[config.mk]
export PLATFORM = ihp-sg13g2
export DESIGN_NAME = mc_ctrl
export DESIGN_NICKNAME = d
export VERILOG_FILES = /design/src/rtl/mc_pkg.sv /design/src/rtl/mc_decode.sv /design/src/rtl/mc_ctrl.sv
export SDC_FILE = /design/constraint.sdc
export NUM_CORES = 1
export LEC_CHECK = 0
export ABC_CLOCK_PERIOD_IN_PS = 3400
export BUFFER_PORTS_ARGS = -buffer_cell sg13g2_buf_2
export CAP_MARGIN = 30
export CORE_ASPECT_RATIO = 2
export CORE_MARGIN = 25
export CORE_UTILIZATION = 59
export DETAILED_ROUTE_END_ITERATION = 8
export HOLD_SLACK_MARGIN = 0.05
export PLACE_DENSITY_LB_ADDON = 0.25
export SLEW_MARGIN = 20
export SYNTH_ARGS = -nofsm -noshare
export SYNTH_HDL_FRONTEND = slang
export SYNTH_SLANG_ARGS = --single-unit
[constraint.sdc]
create_clock -name clk -period 3.4 [get_ports clk]
set_input_delay 0.34 -clock clk [delete_from_list [all_inputs] [get_ports clk]]
set_output_delay 0.34 -clock clk [all_outputs]
set_load 0.005 [all_outputs]
[src/rtl/mc_pkg.sv]
// Shared encodings for the multi-cycle control sequencer: states, instruction
// classes, opcode/funct values and the datapath select codes.
package mc_pkg;

    typedef enum logic [3:0] {
        ST_FETCH  = 4'd0,
        ST_DECODE = 4'd1,
        ST_EXE    = 4'd2,
        ST_MEM_RD = 4'd3,
        ST_MEM_WR = 4'd4,
        ST_WB     = 4'd5,
        ST_BRANCH = 4'd6,
        ST_JUMP   = 4'd7,
        ST_HALT   = 4'd8
    } state_e;

    // R_ADDU sits at code 0 so that a cleared class register is all zeros.
    typedef enum logic [3:0] {
        R_ADDU = 4'd0,
        R_SUBU = 4'd1,
        ORI    = 4'd2,
        LUI    = 4'd3,
        LW     = 4'd4,
        SW     = 4'd5,
        BEQ    = 4'd6,
        J      = 4'd7,
        JAL    = 4'd8,
        ILL    = 4'd9
    } class_e;

    localparam logic [5:0] OP_RTYPE = 6'b000000;
    localparam logic [5:0] OP_ORI   = 6'b001101;
    localparam logic [5:0] OP_LUI   = 6'b001111;
    localparam logic [5:0] OP_LW    = 6'b100011;
    localparam logic [5:0] OP_SW    = 6'b101011;
    localparam logic [5:0] OP_BEQ   = 6'b000100;
    localparam logic [5:0] OP_J     = 6'b000010;
    localparam logic [5:0] OP_JAL   = 6'b000011;

    localparam logic [5:0] FN_ADDU  = 6'b100001;
    localparam logic [5:0] FN_SUBU  = 6'b100011;

    localparam logic [1:0] ALU_ADD  = 2'd0;
    localparam logic [1:0] ALU_SUB  = 2'd1;
    localparam logic [1:0] ALU_OR   = 2'd2;
    localparam logic [1:0] ALU_LUI  = 2'd3;

    localparam logic [1:0] EXT_ZERO  = 2'd0;
    localparam logic [1:0] EXT_SIGN  = 2'd1;
    localparam logic [1:0] EXT_UPPER = 2'd2;

    localparam logic [1:0] DST_RT   = 2'd0;
    localparam logic [1:0] DST_RD   = 2'd1;
    localparam logic [1:0] DST_RA   = 2'd2;

    localparam logic [1:0] WD_ALU   = 2'd0;
    localparam logic [1:0] WD_MDR   = 2'd1;
    localparam logic [1:0] WD_PC    = 2'd2;

endpackage

[src/rtl/mc_decode.sv]
// Combinational instruction classifier: maps opcode/funct to one of the
// supported instruction classes, anything unrecognised becomes ILL.
module mc_decode
    import mc_pkg::*;
(
    input  logic [5:0] op,
    input  logic [5:0] funct,
    output class_e     cls
);

    // Classify the instruction; R-type only counts when funct is addu/subu.
    always_comb begin
        cls = ILL;
        case (op)
            OP_RTYPE: begin
                if (funct == FN_ADDU) begin
                    cls = R_ADDU;
                end else if (funct == FN_SUBU) begin
                    cls = R_SUBU;
                end
            end
            OP_ORI: cls = ORI;
            OP_LUI: cls = LUI;
            OP_LW:  cls = LW;
            OP_SW:  cls = SW;
            OP_BEQ: cls = BEQ;
            OP_J:   cls = J;
            OP_JAL: cls = JAL;
            default: cls = ILL;
        endcase
    end

endmodule

[src/rtl/mc_ctrl.sv]
// Multi-cycle control sequencer: steps each instruction through
// FETCH/DECODE/EXE/MEM/WB and drives Moore-style datapath strobes.
// The instruction class is captured when leaving DECODE so later states are
// immune to IR changes. Only the BRANCH pc_wr depends combinationally on zero.
module mc_ctrl
    import mc_pkg::*;
#(
    parameter logic [3:0] RESET_STATE = 4'd0
)
(
    input  logic        clk,
    input  logic        reset,
    input  logic [5:0]  op,
    input  logic [5:0]  funct,
    input  logic        zero,
    output logic        ir_wr,
    output logic        pc_wr,
    output logic        npc_sel,
    output logic        j_ctl,
    output logic        reg_wr,
    output logic [1:0]  reg_dst,
    output logic [1:0]  wd_sel,
    output logic        alu_src,
    output logic [1:0]  alu_op,
    output logic [1:0]  ext_op,
    output logic        mem_wr,
    output logic        halted,
    output logic [3:0]  state,
    output logic [31:0] instret
);

    state_e      state_q, state_d;
    class_e      class_q;
    class_e      dec_class;
    logic [31:0] instret_q, instret_d;

    mc_decode u_decode (
        .op    (op),
        .funct (funct),
        .cls   (dec_class)
    );

    // State, class and retire-count registers with synchronous reset.
    always_ff @(posedge clk) begin
        if (reset) begin
            state_q   <= state_e'(RESET_STATE);
            class_q   <= R_ADDU;
            instret_q <= 32'd0;
        end else begin
            state_q   <= state_d;
            instret_q <= instret_d;
            if (state_q == ST_DECODE) begin
                class_q <= dec_class;
            end
        end
    end

    // Next-state and retire counting; the final state of every legal
    // instruction bumps the counter as it returns to FETCH.
    always_comb begin
        state_d   = ST_FETCH;
        instret_d = instret_q;
        case (state_q)
            ST_FETCH:  state_d = ST_DECODE;
            ST_DECODE: begin
                case (dec_class)
                    R_ADDU, R_SUBU, ORI, LUI, LW, SW: state_d = ST_EXE;
                    BEQ:                              state_d = ST_BRANCH;
                    J, JAL:                           state_d = ST_JUMP;
                    default:                          state_d = ST_HALT;
                endcase
            end
            ST_EXE: begin
                if (class_q == LW) begin
                    state_d = ST_MEM_RD;
                end else if (class_q == SW) begin
                    state_d = ST_MEM_WR;
                end else begin
                    state_d = ST_WB;
                end
            end
            ST_MEM_RD: state_d = ST_WB;
            ST_MEM_WR, ST_WB, ST_BRANCH, ST_JUMP: begin
                state_d   = ST_FETCH;
                instret_d = instret_q + 32'd1;
            end
            ST_HALT:   state_d = ST_HALT;
            default:   state_d = ST_FETCH;
        endcase
    end

    // Moore output decode from the current state and registered class;
    // everything is forced low while reset is held.
    always_comb begin
        ir_wr   = 1'b0;
        pc_wr   = 1'b0;
        npc_sel = 1'b0;
        j_ctl   = 1'b0;
        reg_wr  = 1'b0;
        reg_dst = DST_RT;
        wd_sel  = WD_ALU;
        alu_src = 1'b0;
        alu_op  = ALU_ADD;
        ext_op  = EXT_ZERO;
        mem_wr  = 1'b0;
        halted  = 1'b0;
        if (!reset) begin
            case (state_q)
                ST_FETCH: begin
                    ir_wr = 1'b1;
                    pc_wr = 1'b1;
                end
                ST_EXE: begin
                    case (class_q)
                        R_SUBU: alu_op = ALU_SUB;
                        ORI: begin
                            alu_src = 1'b1;
                            alu_op  = ALU_OR;
                            ext_op  = EXT_ZERO;
                        end
                        LUI: begin
                            alu_src = 1'b1;
                            alu_op  = ALU_LUI;
                            ext_op  = EXT_UPPER;
                        end
                        LW, SW: begin
                            alu_src = 1'b1;
                            alu_op  = ALU_ADD;
                            ext_op  = EXT_SIGN;
                        end
                        default: alu_op = ALU_ADD;
                    endcase
                end
                ST_MEM_WR: mem_wr = 1'b1;
                ST_WB: begin
                    reg_wr  = 1'b1;
                    reg_dst = (class_q == R_ADDU || class_q == R_SUBU) ? DST_RD : DST_RT;
                    wd_sel  = (class_q == LW) ? WD_MDR : WD_ALU;
                end
                ST_BRANCH: begin
                    alu_op  = ALU_SUB;
                    npc_sel = 1'b1;
                    ext_op  = EXT_SIGN;
                    pc_wr   = zero;
                end
                ST_JUMP: begin
                    j_ctl = 1'b1;
                    pc_wr = 1'b1;
                    if (class_q == JAL) begin
                        reg_wr  = 1'b1;
                        reg_dst = DST_RA;
                        wd_sel  = WD_PC;
                    end
                end
                ST_HALT:  halted = 1'b1;
                default: ;
            endcase
        end
    end

    assign state   = reset ? 4'd0 : state_q;
    assign instret = reset ? 32'd0 : instret_q;

endmodule

# --- Word level (Yosys, flattened, before mapping) ---
# Memories as Yosys holds them, arrays and structs flattened.
# Index checks and enable logic that the tools add are counted.
totals:
  reg_bits: 40
  n_memories: 1
  mem_bits_ro: 64
  out_inout_bits: 52
  inputBits: 15
classes:
  mux: 39
  n_eq_ne: 23
  reduce_logical: 8
  add_sub_neg: 1
mem_list:
  columns: ["name", "words", "word_bits", "read_ports", "rd_ports_with_merged_regs", "wr", "line_no", "rtl"]
  rows:
  - ["(name not given)", 16, 4, 1, 0, 0, "mc_ctrl.sv:66", "case (dec_class)"]
op_table:
  columns: ["op", "n"]
  rows:
  - ["$add 32x1->32 const B", 1]
  - ["$mux 32", 1]
  - ["$pmux 4 s8", 1]
  - ["$eq 4x3->1 const B", 6]
  - ["$eq 6x6->1 const B", 4]
  - ["$pmux 2 s2", 5]
  - ["$pmux 4 s5", 1]
  - ["$mux 1", 19]
  - ["$eq 4x2->1 const B", 4]
  - ["$eq 6x2->1 const B", 2]
  - ["$eq 6x4->1 const B", 2]
  - ["$mux 4", 3]
  - ["$mux 2", 5]
  - ["$eq 4x1->1 const B", 2]
  - ["$eq 4x4->1 const B", 2]
  - ["$logic_not 4->1", 2]
  - ["$reduce_or 4->1", 2]
  - ["$eq 6x3->1 const B", 1]
  - ["$logic_not 6->1", 1]
  - ["$pmux 2 s3", 1]
  - ["$pmux 1 s2", 2]
  - ["$reduce_or 2->1", 2]
  - ["$mux 3", 1]
  - ["$logic_or 1x1->1", 1]

# --- Logic depth before layout (Yosys ltp) ---
# Gate-level depths: netlist of the first run.
# An unclocked memory read counts as a cell.
logic_depth:
  depth_word: 6
  depth_mapped: 7

# --- By module ---
# From an unflattened synthesis of the first run, not the netlist that was laid out.
hier_totals:
  hier_cells: 320
  area_unflattened_um2: 4628.4
modules_own_cells:
  columns: ["module", "area_each_um2", "cells_each", "n_inst", "seq_area_each_um2"]
  rows:
  - ["mc_ctrl", 4310.9, 287, 1, 1959.6]
  - ["mc_decode", 317.5, 33, 1, 0.0]

# --- Least setup slack after synthesis of the first run ---
# Ideal clock, no wire load.
synth_timing:
  path_kind: "input -> output"
  from: "input port reset"
  to: "output port ext_op[1]"
  setup_slack_ps: 2002
  stages: 6
  path_buffers: 2
  t_arrival_ps: 1058
  required_time_ps: 3060
  cell_sequence: "buf_1 or3_2 buf_1 nor4_1 and2_1 and2_1"
synth_between:
  elab_chain_len: 1
synth_rtl:
  columns: ["element", "line_no", "rtl"]
  rows:
  - ["from (decl)", "mc_ctrl.sv:12", "input logic reset,"]
  - ["$mux 2", "mc_ctrl.sv:107", "if (!reset) begin"]
  - ["to (decl)", "mc_ctrl.sv:25", "output logic [1:0] ext_op,"]
# No other way between the ends.

# --- Worst setup path after layout of the first run ---
layout_timing:
  from: "input port reset"
  to: "output port instret[24]"
layout_between:
  elab_chain_len: 1
layout_rtl:
  columns: ["element", "line_no", "rtl"]
  rows:
  - ["$mux 32", "mc_ctrl.sv:162", "assign instret = reset ? 32'd0 : instret_q;"]
  - ["to (decl)", "mc_ctrl.sv:29", "output logic [31:0] instret"]
# No other way between the ends.

==> results of run 1 <==
routing by layer:
layer / global-route usage, % / share of wire, %
Metal4: 0.213 / 4.0
Metal3: 8.51 / 34
Metal2: 22.0 / 62
Metal5: 0 / 0
worst reg2reg max path: stages, from the launching register on:
cell,delay [ns]
dfrbpq_1,0.24
nand4_1,0.19
nor4_2,0.30
nand4_1,0.46
nor3_2,0.15
mux2_1,0.18
registers in the layout (all words and copies together), names as in the netlist:
name       count
class_q        4
instret_q     32
state_q        4
cells by family (layout without fill, tap and decap cells):
group / Yosys count / after routing / synth area share (%)
DFF: 40 / 40 / 41.8
xor gates and xnor gates: 22 / 22 / 6.81
muxes: 8 / 8 / 3.10
other: 1 / 40 / 0.155
AOI/OAI and AO/OA: 24 / 24 / 5.34
buffers and inverters: 34 / 109 / 5.30
and+or+nand+nor: 191 / 191 / 37.5
cells in the final DEF (no fill, tap or decap), types with 2 or more instances in the layout:
master / count
nand2_1: 21
nand2b_1: 8
and3_1: 2
tiehi: 40
or3_1: 2
a21o_1: 2
buf_2: 66
buf_4: 9
xnor2_1: 7
nor2_1: 47
nor2b_1: 33
or4_1: 7
nand4_1: 9
nand3b_1: 2
a21oi_1: 9
buf_1: 22
o21ai_1: 7
a22oi_1: 2
or3_2: 3
and2_1: 4
mux2_1: 8
xor2_1: 15
nor3_1: 16
nand3_1: 18
dfrbpq_1: 40
or2_1: 3
inv_1: 12
nor4_1: 10
a221oi_1: 4
power by group:
part,total [mW],switching (mW),internal (mW)
registers,0.655,0.00743,0.648
logic,0.0851,0.0522,0.0329
clock network,0.197,0.100,0.0969
total,0.938,0.160,0.778
worst min-delay path by stage:
stage / endpoint / slack (ns) / cells past startpoint
final: instret_q[16]$_SDFFE_PP0P_ / 0.35 / 2
after global placement: instret_q[16]$_SDFFE_PP0P_ / 0.33 / 2
after detailed placement: instret_q[12]$_SDFFE_PP0P_ / 0.33 / 2
after CTS: instret_q[16]$_SDFFE_PP0P_ / 0.35 / 2
after floorplan: class_q[1]$_SDFFE_PP0P_ / 0.30 / 2
after global routing: instret_q[8]$_SDFFE_PP0P_ / 0.38 / 2
final cells by class:
class	instances	area, µm²	share of cell area [%]
clock buffers	9	131	2.30
inverters	12	65.3	1.15
multi-input cells	245	2470	43.5
flip-flops and latches	40	1960	34.5
tie cells	40	290	5.12
repair buffers	88	758	13.4
per-stage QoR:
| stage | utilization (%) | setup slack [ns] |
|---|---|---|
| 2_1_floorplan | - | 2.00 |
| 3_3_place_gp | 73.5 | 1.79 |
| 3_5_place_dp | 73.5 | 1.74 |
| 4_1_cts | 75.2 | 1.73 |
| 5_1_grt | 75.2 | 1.54 |
| 6_report | 75.2 | 1.73 |
==> metrics.md, run 1 <==
| Metric | Value |
|---|---|
| Status | complete, no violations |
| Critical Path End Type | output port |
| Core area | 7550 µm² |
| Post-CTS setup repair buffer count | 0 |
| Placer Congestion | 0.549 |
| DRT iter0 DRCs | 187 |
| Worst R2R Setup Slack | 1.76 ns |
| DR WL/cell | 23.3 µm |
| Global Route Usage Sum | 7.31% |
| Total gr overflow | 0 |
| Final non-filler cell total | 434 |
| Fin area | 5680 µm² |
| Pin count of the biggest net entering global routing | 9 |
| Main synth FF type | dfrbpq_1 |
| FP Rows | 32 |
| Worst Tran Pin Value | 0.433 ns |
| Antenna Nets Post-Route | 0 |
| Routed wl Metal3 | 3.48 mm |
| Synth Cell Area | 4690 µm² |
| Hold Slack | 0.347 ns |
| Global-route wire length before repair | 15.7 mm |
| Avg Inst Size Synth | 14.6 µm² |
| R2R cell count | 5 |
| Vias in the first global route | 2,354 |
| Total CTS buffers | 9 |
| CP arrival | 1.33 ns |
| Metal4 wire length | 404 µm |
| Post-DP HPWL | 8.36 mm |
| Hold Buf Count CTS | 0 |
| Die Wd | 113 µm |
| Router iterations before antenna repair | 4 |
| Required @ worst endpoint | 3.06 ns |
| Worst-path maximum fanout | 8 |
| Count of cell types in the netlist | 35 |
| Leakage | 137 nW |
| Cell Pwr Density | 165 nW/µm² |
| Overall power | 938 µW |
| Fill cells | 382 |
| Worst Setup EP | instret[24] |
| Worst-Skew Late Latency | 0.23 ns |
| RSZ-0062 raised after global routing | false |
| Crit path max-delay family | buffers and inverters |
| CTS tree | built |
| Setup_tns | 0 ns |
| Bufs on Longest Clock Path | 2 |
| Synthesized flop and latch total | 40 |
| Drt total wl | 10.1 mm |
| Crit path largest cell delay | 0.19 ns |
| Max_slew headroom | 82.7% |
| Hold Crit Class | flip-flop to flip-flop |
| DRC Markers | 0 |
| H-tree levels | 3 |
| Setup violations, final | 0 |
| Final Critical Period | 1.67 ns |
| Crit Reg-Reg Startpoint | instret_q[2]$_SDFFE_PP0P_ |
| Startpoint Class | input pin |
| Synth-to-layout area growth | 21.1% |
| Nets | 451 |
| Top-count cell post-synth | nor2_1 |
| Post-DP Area | 5540 µm² |
| Stages on the worst setup path | 7 |
| Max Clock Skew | 0.00670 ns |
| CP cell instances | buf_2, buf_1, buf_1, buf_1, buf_1, nor2b_1, buf_2 |
| Hold path startpoint | instret_q[16]$_SDFFE_PP0P_ |
| Metal2 wire length | 6.24 mm |
| Initial core utilization | 62.1% |
| Synth top area share | 41.8% |
| Crit-path slowest cell | buf_1 |
| Post-CTS Resized | 0 |
| Vias | 2,522 |
| Top cells by area, synth | dfrbpq_1 42%, nor2_1 7.3%, nor2b_1 6.4% |
| Initial antenna violation count | 0 |
| Critical setup path kind | input pin to output port |
| Register area share after synthesis | 41.8% |
| Fin. Hold Viols | 0 |
| Die Height | 176 µm |
| Maximum VDD drop | 1.82 mV |
| Clock root buffer master | buf_4 |
| Maxcap violations | 0 |
| N_diodes | 0 |
| FF-to-FF End | instret_q[27]$_SDFFE_PP0P_ |
| Post-Synthesis Cells | 320 |
| Largest area contributor in the netlist | dfrbpq_1 |
| Commonest cells in the netlist | 47 x nor2_1, 40 x dfrbpq_1, 33 x nor2b_1 |
| I/O pin count | 67 |
| CP startpoint | reset |
| CP dominant cell by count | buf_1 |
| Tap cells | 0 |
| CP bufs+invs | 6 |
| Placed cells | 425 |
| Vias per Instance | 5.81 |
| Max-fanout violation count | 0 |
| PortBufs | 66 |
| Clock slew at reported path FFs | 0.04 ns |
| Clock Sinks | 40 |
| Layout cell share with drive strength beyond 1 | 19.1% |
| Peak Freq | 599 MHz |
| DIE AREA | 19,900 µm² |
| YS warnings | 1 |
| Crit share post-route | 49.1% |
| Slew Limit Fails | 0 |
Note: power is estimated with default switching activity, not from simulation.
==> inputs of run 2 (changes only) <==
--- a/config.mk
+++ b/config.mk
@@ -5,12 +5,12 @@
 export SDC_FILE = /design/constraint.sdc
 export NUM_CORES = 1
 export LEC_CHECK = 0
-export ABC_CLOCK_PERIOD_IN_PS = 3400
+export ABC_CLOCK_PERIOD_IN_PS = 1640
 export BUFFER_PORTS_ARGS = -buffer_cell sg13g2_buf_2
 export CAP_MARGIN = 30
 export CORE_ASPECT_RATIO = 2
 export CORE_MARGIN = 25
-export CORE_UTILIZATION = 59
+export CORE_UTILIZATION = 55
 export DETAILED_ROUTE_END_ITERATION = 8
 export HOLD_SLACK_MARGIN = 0.05
 export PLACE_DENSITY_LB_ADDON = 0.25
==> constraint.sdc (replaced) <==
create_clock -name clk -period 1.64 [get_ports clk]
set_input_delay 0.164 -clock clk [delete_from_list [all_inputs] [get_ports clk]]
set_output_delay 0.164 -clock clk [all_outputs]
set_load 0.005 [all_outputs]
==> run 2 against run 1 <==
  * Count of clock-buffer cells in the layout did not move
  * Sequential power is 110% higher
  * Non-clock buffer count up 4
  * First-iteration DRC count fell by 19%
  * Critical endpoint is now instret_q[12]$_SDFFE_PP0P_
  * Flip-flop and latch count unchanged
  * Largest power group unchanged
  * Worst hold slack worse by 0.12 ns
  * Sequential share of layout area is 0.18 points lower
  * Register-to-register slack worse by 1.5 ns
  * Utilization shrank 6.7 points
  * Clock skew shrank 0.0015 ns
==> metrics.md, run 2 (synthesis gave the netlist of run 1 again) <==
| Metric | Value |
|---|---|
| Worst Setup EP | instret_q[12]$_SDFFE_PP0P_ |
| Die Height | 181 µm (+2.6%) |
| Pin count of the biggest net entering global routing | 9 (unchanged) |
| DIE AREA | 20,800 µm² (+4.6%) |
| Required @ worst endpoint | 1.74 ns (-1.32 ns) |
| Metal3 Resource Use GR | 7.73% (-0.79 points) |
| Post-DP Area | 5570 µm² (+0.52%) |
| Metal2 Use GR | 21.3% (-0.72 points) |
| H-tree levels | 3 (unchanged) |
| Cell Pwr Density | 342 nW/µm² (+110%) |
| Crit path largest cell delay | 0.24 ns (+0.05 ns) |
| CTS tree | built |
| Bufs on Longest Clock Path | 2 (unchanged) |
| Maxcap violations | 0 (unchanged) |
| Commonest non-fill, non-tap cells in the layout | 66 x buf_2, 47 x nor2_1, 40 x dfrbpq_1, 40 x tiehi, 33 x nor2b_1 |
| Critical setup path kind | flip-flop to flip-flop |
| R2R cell count | 7 (+2) |
| Clock root buffer master | buf_4 |
| Startpoint Class | flip-flop |
| Vias | 2,487 (-1.4%) |
| Setup_tns | 0 ns (unchanged) |
| Maximum VDD drop | 4.98 mV (+170%) |
| CP cell instances | nand4_1, nor4_2, buf_1, buf_1, nand4_1, xor2_1, nor2_1 |
| Metal4 usage | 0.399% (+0.19 points) |
| Initial antenna violation count | 0 (unchanged) |
| Post-route setup slack | 0.210 ns (-1.52 ns) |
| Placer Congestion | 0.534 (-2.7%) |
| Hold Crit Class | input pin to flip-flop |
| Max-fanout violation count | 0 (unchanged) |
| CP bufs+invs | 2 (-4) |
| Most Used Layer, Global Route | Metal2 |
| Commonest non-fill, non-tap cell in the layout | buf_2 |
| Total gr overflow | 0 (unchanged) |
| DRC Markers | 0 (unchanged) |
| DR WL/cell | 23.6 µm (+1.0%) |
| Fill cells | 445 (+16%) |
| Total CTS buffers | 9 (unchanged) |
| CP startpoint | instret_q[2]$_SDFFE_PP0P_ |
| Die Wd | 115 µm (+2.0%) |
| Hold Buf Count CTS | 0 (unchanged) |
| Top Registers | instret_q (32), class_q (4), state_q (4) |
| Clock slew at reported path FFs | 0.04 ns (about the same) |
| Antenna Nets Post-Route | 0 (unchanged) |
| Global Route Usage Sum | 6.91% (-0.40 points) |
| Setup WS pre-CTS | 0.237 ns (-1.50 ns) |
| Routed wl Metal3 | 3.41 mm (-2.2%) |
| Worst R2R Setup Slack | 0.21 ns (-1.55 ns) |
| Setup violations, final | 0 (unchanged) |
| Max_slew headroom | 87.1% (+4.3 points) |
| CP arrival | 1.53 ns (+0.20 ns) |
| Max reg flops | 32 (unchanged) |
| RSZ-0062 raised after global routing | false |
| N_diodes | 0 (unchanged) |
| Metal2 wire length | 6.47 mm (+3.6%) |
| Fin area | 5700 µm² (+0.51%) |
| FF-to-FF End | instret_q[12]$_SDFFE_PP0P_ |
| Final Critical Period | 1.43 ns |
| Max Clock Skew | 0.00520 ns (-0.00150 ns) |
| Crit share post-route | 87.2% |
| Post-DP HPWL | 8.47 mm (+1.3%) |
| Initial core utilization | 56.3% (-5.8 points) |
| DRT iter0 DRCs | 152 (-19%) |
| Worst Tran Pin Value | 0.325 ns (-0.108 ns) |
| Vias in the first global route | 2,345 (-0.38%) |
| Peak Freq | 699 MHz |
| Critical Path End Type | flip-flop |
| Synth-to-layout area growth | 21.7% |
| Layout cell share with drive strength beyond 1 | 18.9% (-0.17 points) |
| Metal4 wire length | 449 µm (+11%) |
| PortBufs | 66 (unchanged) |
| Slew Limit Fails | 0 (unchanged) |
| Core area | 8330 µm² (+10%) |
| Router iterations before antenna repair | 4 (unchanged) |
| Most flop-heavy register | instret_q |
| Clock Sinks | 40 (unchanged) |
| Worst-path maximum fanout | 8 (unchanged) |
| Post-CTS Resized | 0 (unchanged) |
| Tap cells | 0 (unchanged) |
| Overall power | 1.95 mW (+110%) |
| Crit-path slowest cell | dfrbpq_1 |
| Global-route wire length before repair | 16.0 mm (+2.2%) |
| Drt total wl | 10.3 mm (+1.9%) |
| Nets | 455 (+0.89%) |
| Fin. Hold Viols | 0 (unchanged) |
| Vias per Instance | 5.68 (-2.3%) |
| Worst-Skew Late Latency | 0.22 ns (about the same) |
| I/O pin count | 67 (unchanged) |
| Leakage | 185 nW (+35%) |
| Stages on the worst setup path | 7 (unchanged) |
| Post-CTS setup repair buffer count | 0 (unchanged) |
| Crit path max-delay family | simple AND/OR/NAND/NOR gates |
| Status | complete, no violations |
| FP Rows | 34 (+6.3%) |
| Crit Reg-Reg Startpoint | instret_q[2]$_SDFFE_PP0P_ |
-- run 2: cell count changes in the layout (fill, tap and decap cells not counted), sizes merged --
cell	change
buf	+4
-- run 2: worst reg2reg max path: cells and delay by family (launching register included) --
family	cells	stage delay (ns)
and+or+nand+nor	4	0.62
xor gates and xnor gates	1	0.13
DFF	1	0.24
buffers and inverters	2	0.33
-- run 2: worst min path at each step --
stage                                     startpoint                          to  slack, ns  cells past startpoint
after global placement    instret_q[30]$_SDFFE_PP0P_  instret_q[30]$_SDFFE_PP0P_       0.33                      2
after floorplan              class_q[1]$_SDFFE_PP0P_     class_q[1]$_SDFFE_PP0P_       0.30                      2
after global routing                           op[5]     class_q[1]$_SDFFE_PP0P_       0.22                      4
after CTS                                      reset  instret_q[19]$_SDFFE_PP0P_       0.21                      3
final                                          op[5]     class_q[1]$_SDFFE_PP0P_       0.22                      4
after detailed placement   instret_q[5]$_SDFFE_PP0P_   instret_q[5]$_SDFFE_PP0P_       0.34                      2
-- run 2: cell type report --
cell class	count	area [µm²]	share of cell area (%)
inverters	12	65.3	1.15
clock buffers	9	131	2.29
multi-input cells	245	2470	43.3
tie cells	40	290	5.09
flip-flops and latches	40	1960	34.4
repair buffers	92	787	13.8
-- run 2: per-layer routing --
layer | share of wire, % | vias to the layer above
Metal4 | 4.3 | 0
Metal2 | 63 | 1109
Metal1 | - | 1315
Metal5 | 0 | -
Metal3 | 33 | 63
-- run 2: per-stage QoR --
step,util [%],hold WS [ns],std cells
5_1_grt,68.5,0.216,438
6_report,68.5,0.222,438
3_5_place_dp,66.9,0.343,429
2_1_floorplan,-,0.303,359
3_3_place_gp,66.9,0.333,429
4_1_cts,68.5,0.211,438
-- run 2: power breakdown --
part	switching (mW)	internal [mW]	total, mW
sequential	0.0150	1.34	1.36
clock	0.214	0.201	0.415
combinational	0.110	0.0685	0.178
total	0.338	1.61	1.95
==> inputs of run 3 (changes only) <==
--- a/config.mk
+++ b/config.mk
@@ -9,8 +9,7 @@
 export BUFFER_PORTS_ARGS = -buffer_cell sg13g2_buf_2
 export CAP_MARGIN = 30
 export CORE_ASPECT_RATIO = 2
-export CORE_MARGIN = 25
-export CORE_UTILIZATION = 55
+export CORE_UTILIZATION = 42
 export DETAILED_ROUTE_END_ITERATION = 8
 export HOLD_SLACK_MARGIN = 0.05
 export PLACE_DENSITY_LB_ADDON = 0.25
==> run 3 against run 2 <==
  * Utilization is 16 points lower
  * Worst hold slack better by 0.067 ns
  * Count of clock-buffer cells in the layout stayed put
  * Critical path depth is 1 lower
==> metrics.md, run 3 (synthesis gave the netlist of run 1 again) <==
| Metric | Value |
|---|---|
| Status | complete, no violations |
| RSZ-0062 raised after global routing | false |
| Max Clock Skew | 0.00276 ns (-0.00245 ns) |
| Sequential share of power | 62.0% (-7.6 points) |
| CP arrival | 1.20 ns (-0.33 ns) |
| PortBufs | 66 (unchanged) |
| Top Registers | instret_q (32), class_q (4), state_q (4) |
| Critical Path End Type | output port |
| Setup violations, final | 0 (unchanged) |
| DRT iter0 DRCs | 143 (-5.9%) |
| H-tree levels | 3 (unchanged) |
| Cell Pwr Density | 379 nW/µm² (+11%) |
| Required @ worst endpoint | 1.48 ns (-0.26 ns) |
| Startpoint Class | flip-flop |
| CTS tree | built |
| Total CTS buffers | 9 (unchanged) |
| Vias | 2,449 (-1.5%) |
| Max_slew headroom | 87.7% (+0.68 points) |
| Worst Tran Pin Value | 0.308 ns (-0.0170 ns) |
| Critical setup path kind | flip-flop to output port |
| Tap cells | 0 (unchanged) |
| R2R cell count | 7 (unchanged) |
| Max-fanout violation count | 0 (unchanged) |
| Nets | 457 (+0.44%) |
| Clock power share | 29.8% (+8.5 points) |
| Layout cell share with drive strength beyond 1 | 19.1% (+0.14 points) |
| Post-DP HPWL | 8.41 mm (-0.70%) |
| FF-to-FF End | instret_q[15]$_SDFFE_PP0P_ |
| Drt total wl | 10.2 mm (-1.3%) |
| Hold Buf Count CTS | 0 (unchanged) |
| Die Height | 184 µm (+2.1%) |
| Leakage | 339 nW (+83%) |
| Power share of the combinational group | 8.1% (-1.0 points) |
| Placer Congestion | 0.569 (+6.4%) |
| Pin count of the biggest net entering global routing | 9 (unchanged) |
| Clock root buffer master | buf_8 |
| Clock slew at reported path FFs | 0.03 ns (about the same) |
| DRC Markers | 0 (unchanged) |
| Hold Crit Class | input pin to flip-flop |
| Max reg flops | 32 (unchanged) |
| Post-CTS setup repair buffer count | 0 (unchanged) |
| P_int | 1.82 mW (+13%) |
| Worst-path maximum fanout | 6 (-2) |
| Switching fraction of total power | 17.2% (-0.18 points) |
| Antenna Nets Post-Route | 0 (unchanged) |
| DIE AREA | 20,200 µm² (-2.8%) |
| Global-route wire length before repair | 15.7 mm (-1.8%) |
| Worst hold path endpoint | class_q[2]$_SDFFE_PP0P_ |
| Final Critical Period | 1.36 ns (-0.0657 ns) |
| Worst R2R Setup Slack | 0.28 ns (+0.07 ns) |
| N_diodes | 0 (unchanged) |
| Global Route Usage Sum | 7.22% (+0.31 points) |
| Worst-Skew Late Latency | 0.17 ns (-0.05 ns) |
| Core area | 11,000 µm² (+32%) |
| Placed cells | 431 (+0.47%) |
| Hold path startpoint | op[4] |
| Final non-filler cell total | 440 (+0.46%) |
| FP Rows | 39 (+15%) |
| Die Wd | 110 µm (-4.8%) |
| Commonest non-fill, non-tap cells in the layout | 67 x buf_2, 47 x nor2_1, 40 x dfrbpq_1, 40 x tiehi, 33 x nor2b_1 |
| Vias per Instance | 5.57 (-2.0%) |
| Initial core utilization | 42.7% (-14 points) |
| Maxcap violations | 0 (unchanged) |
| Peak Freq | 733 MHz (+4.8%) |
| Post-CTS Resized | 0 (unchanged) |
| Synth-to-layout area growth | 23.8% |
| Most flop-heavy register | instret_q |
| I/O pin count | 67 (unchanged) |
| Vias in the first global route | 2,403 (+2.5%) |
| Crit share post-route | 83.2% (-4.0 points) |
| Router iterations before antenna repair | 4 (unchanged) |
| Maximum VDD drop | 3.39 mV (-32%) |
| Total gr overflow | 0 (unchanged) |
| Bufs on Longest Clock Path | 2 (unchanged) |
| DR WL/cell | 23.2 µm (-1.8%) |
| Fin. Hold Viols | 0 (unchanged) |
| Crit Reg-Reg Startpoint | instret_q[2]$_SDFFE_PP0P_ |
| Initial antenna violation count | 0 (unchanged) |
| Clock Sinks | 40 (unchanged) |
| Sw Pwr | 377 µW (+11%) |
| Commonest non-fill, non-tap cell in the layout | buf_2 |
| Setup_tns | 0 ns (unchanged) |
| Hold path cells | 4 (unchanged) |
| Slew Limit Fails | 0 (unchanged) |
==> run 3: worst max-delay path by stage <==
stage | start | end | slack, ns | cells after the start
global placement | instret_q[12]$_SDFFE_PP0P_ | instret_q[27]$_SDFFE_PP0P_ | 0.32 | 6
global route | state_q[3]$_SDFF_PP0_ | ext_op[1] | 0.14 | 6
detailed placement | instret_q[2]$_SDFFE_PP0P_ | instret_q[15]$_SDFFE_PP0P_ | 0.26 | 7
CTS | state_q[3]$_SDFF_PP0_ | ext_op[1] | 0.26 | 6
floorplan | state_q[3]$_SDFF_PP0_ | instret_q[27]$_SDFFE_PP0P_ | 0.41 | 6
finish | state_q[0]$_SDFF_PP0_ | ext_op[1] | 0.28 | 6
==> run 3: area by class of cell <==
type                            count  area (µm²)
Sequential cell                    40        1960
Timing Repair Buffer               94         804
Tie cell                           40         290
Clock buffer                        9         212
Fill cell                         683        5170
Multi-Input combinational cell    245        2470
Inverter                           12        65.3
==> run 3: worst max-delay path, cell delays in order, from the launching register on <==
cell and delay, ns:
dfrbpq_1 0.21, inv_1 0.13, nand2_1 0.20, nor4_1 0.17
and2_1 0.14, and2_1 0.10, buf_2 0.07
==> run 3: through the flow <==
stage	worst slack (ns)	hold WS (ns)	power (mW)	cell area (µm²)	utilization, %
6_report	0.276	0.290	2.20	5800	52.9
5_1_grt	0.136	0.284	2.27	5800	52.9
4_1_cts	0.258	0.268	2.22	5800	52.9
3_5_place_dp	0.261	0.340	1.55	5590	51.0
3_3_place_gp	0.316	0.332	1.55	5590	51.0
2_1_floorplan	0.413	0.303	1.49	4970	-
==> run 3: per-layer routing <==
metal / vias up / wire (µm) / global-route usage [%]
Metal2: 1065 / 6080 / 21.8
Metal3: 61 / 3480 / 8.38
Metal4: 0 / 636 / 0.723
Metal1: 1323 / - / -
Metal5: - / 0 / 0
==> run 3: power by group through the flow <==
stage | clock (mW) | sequential (mW) | combinational, mW
final | 0.655 | 1.36 | 0.178
after global routing | 0.706 | 1.36 | 0.198
after CTS | 0.677 | 1.36 | 0.177
after detailed placement | 0 | 1.37 | 0.176
after global placement | 0 | 1.37 | 0.174
after floorplan | 0 | 1.37 | 0.116
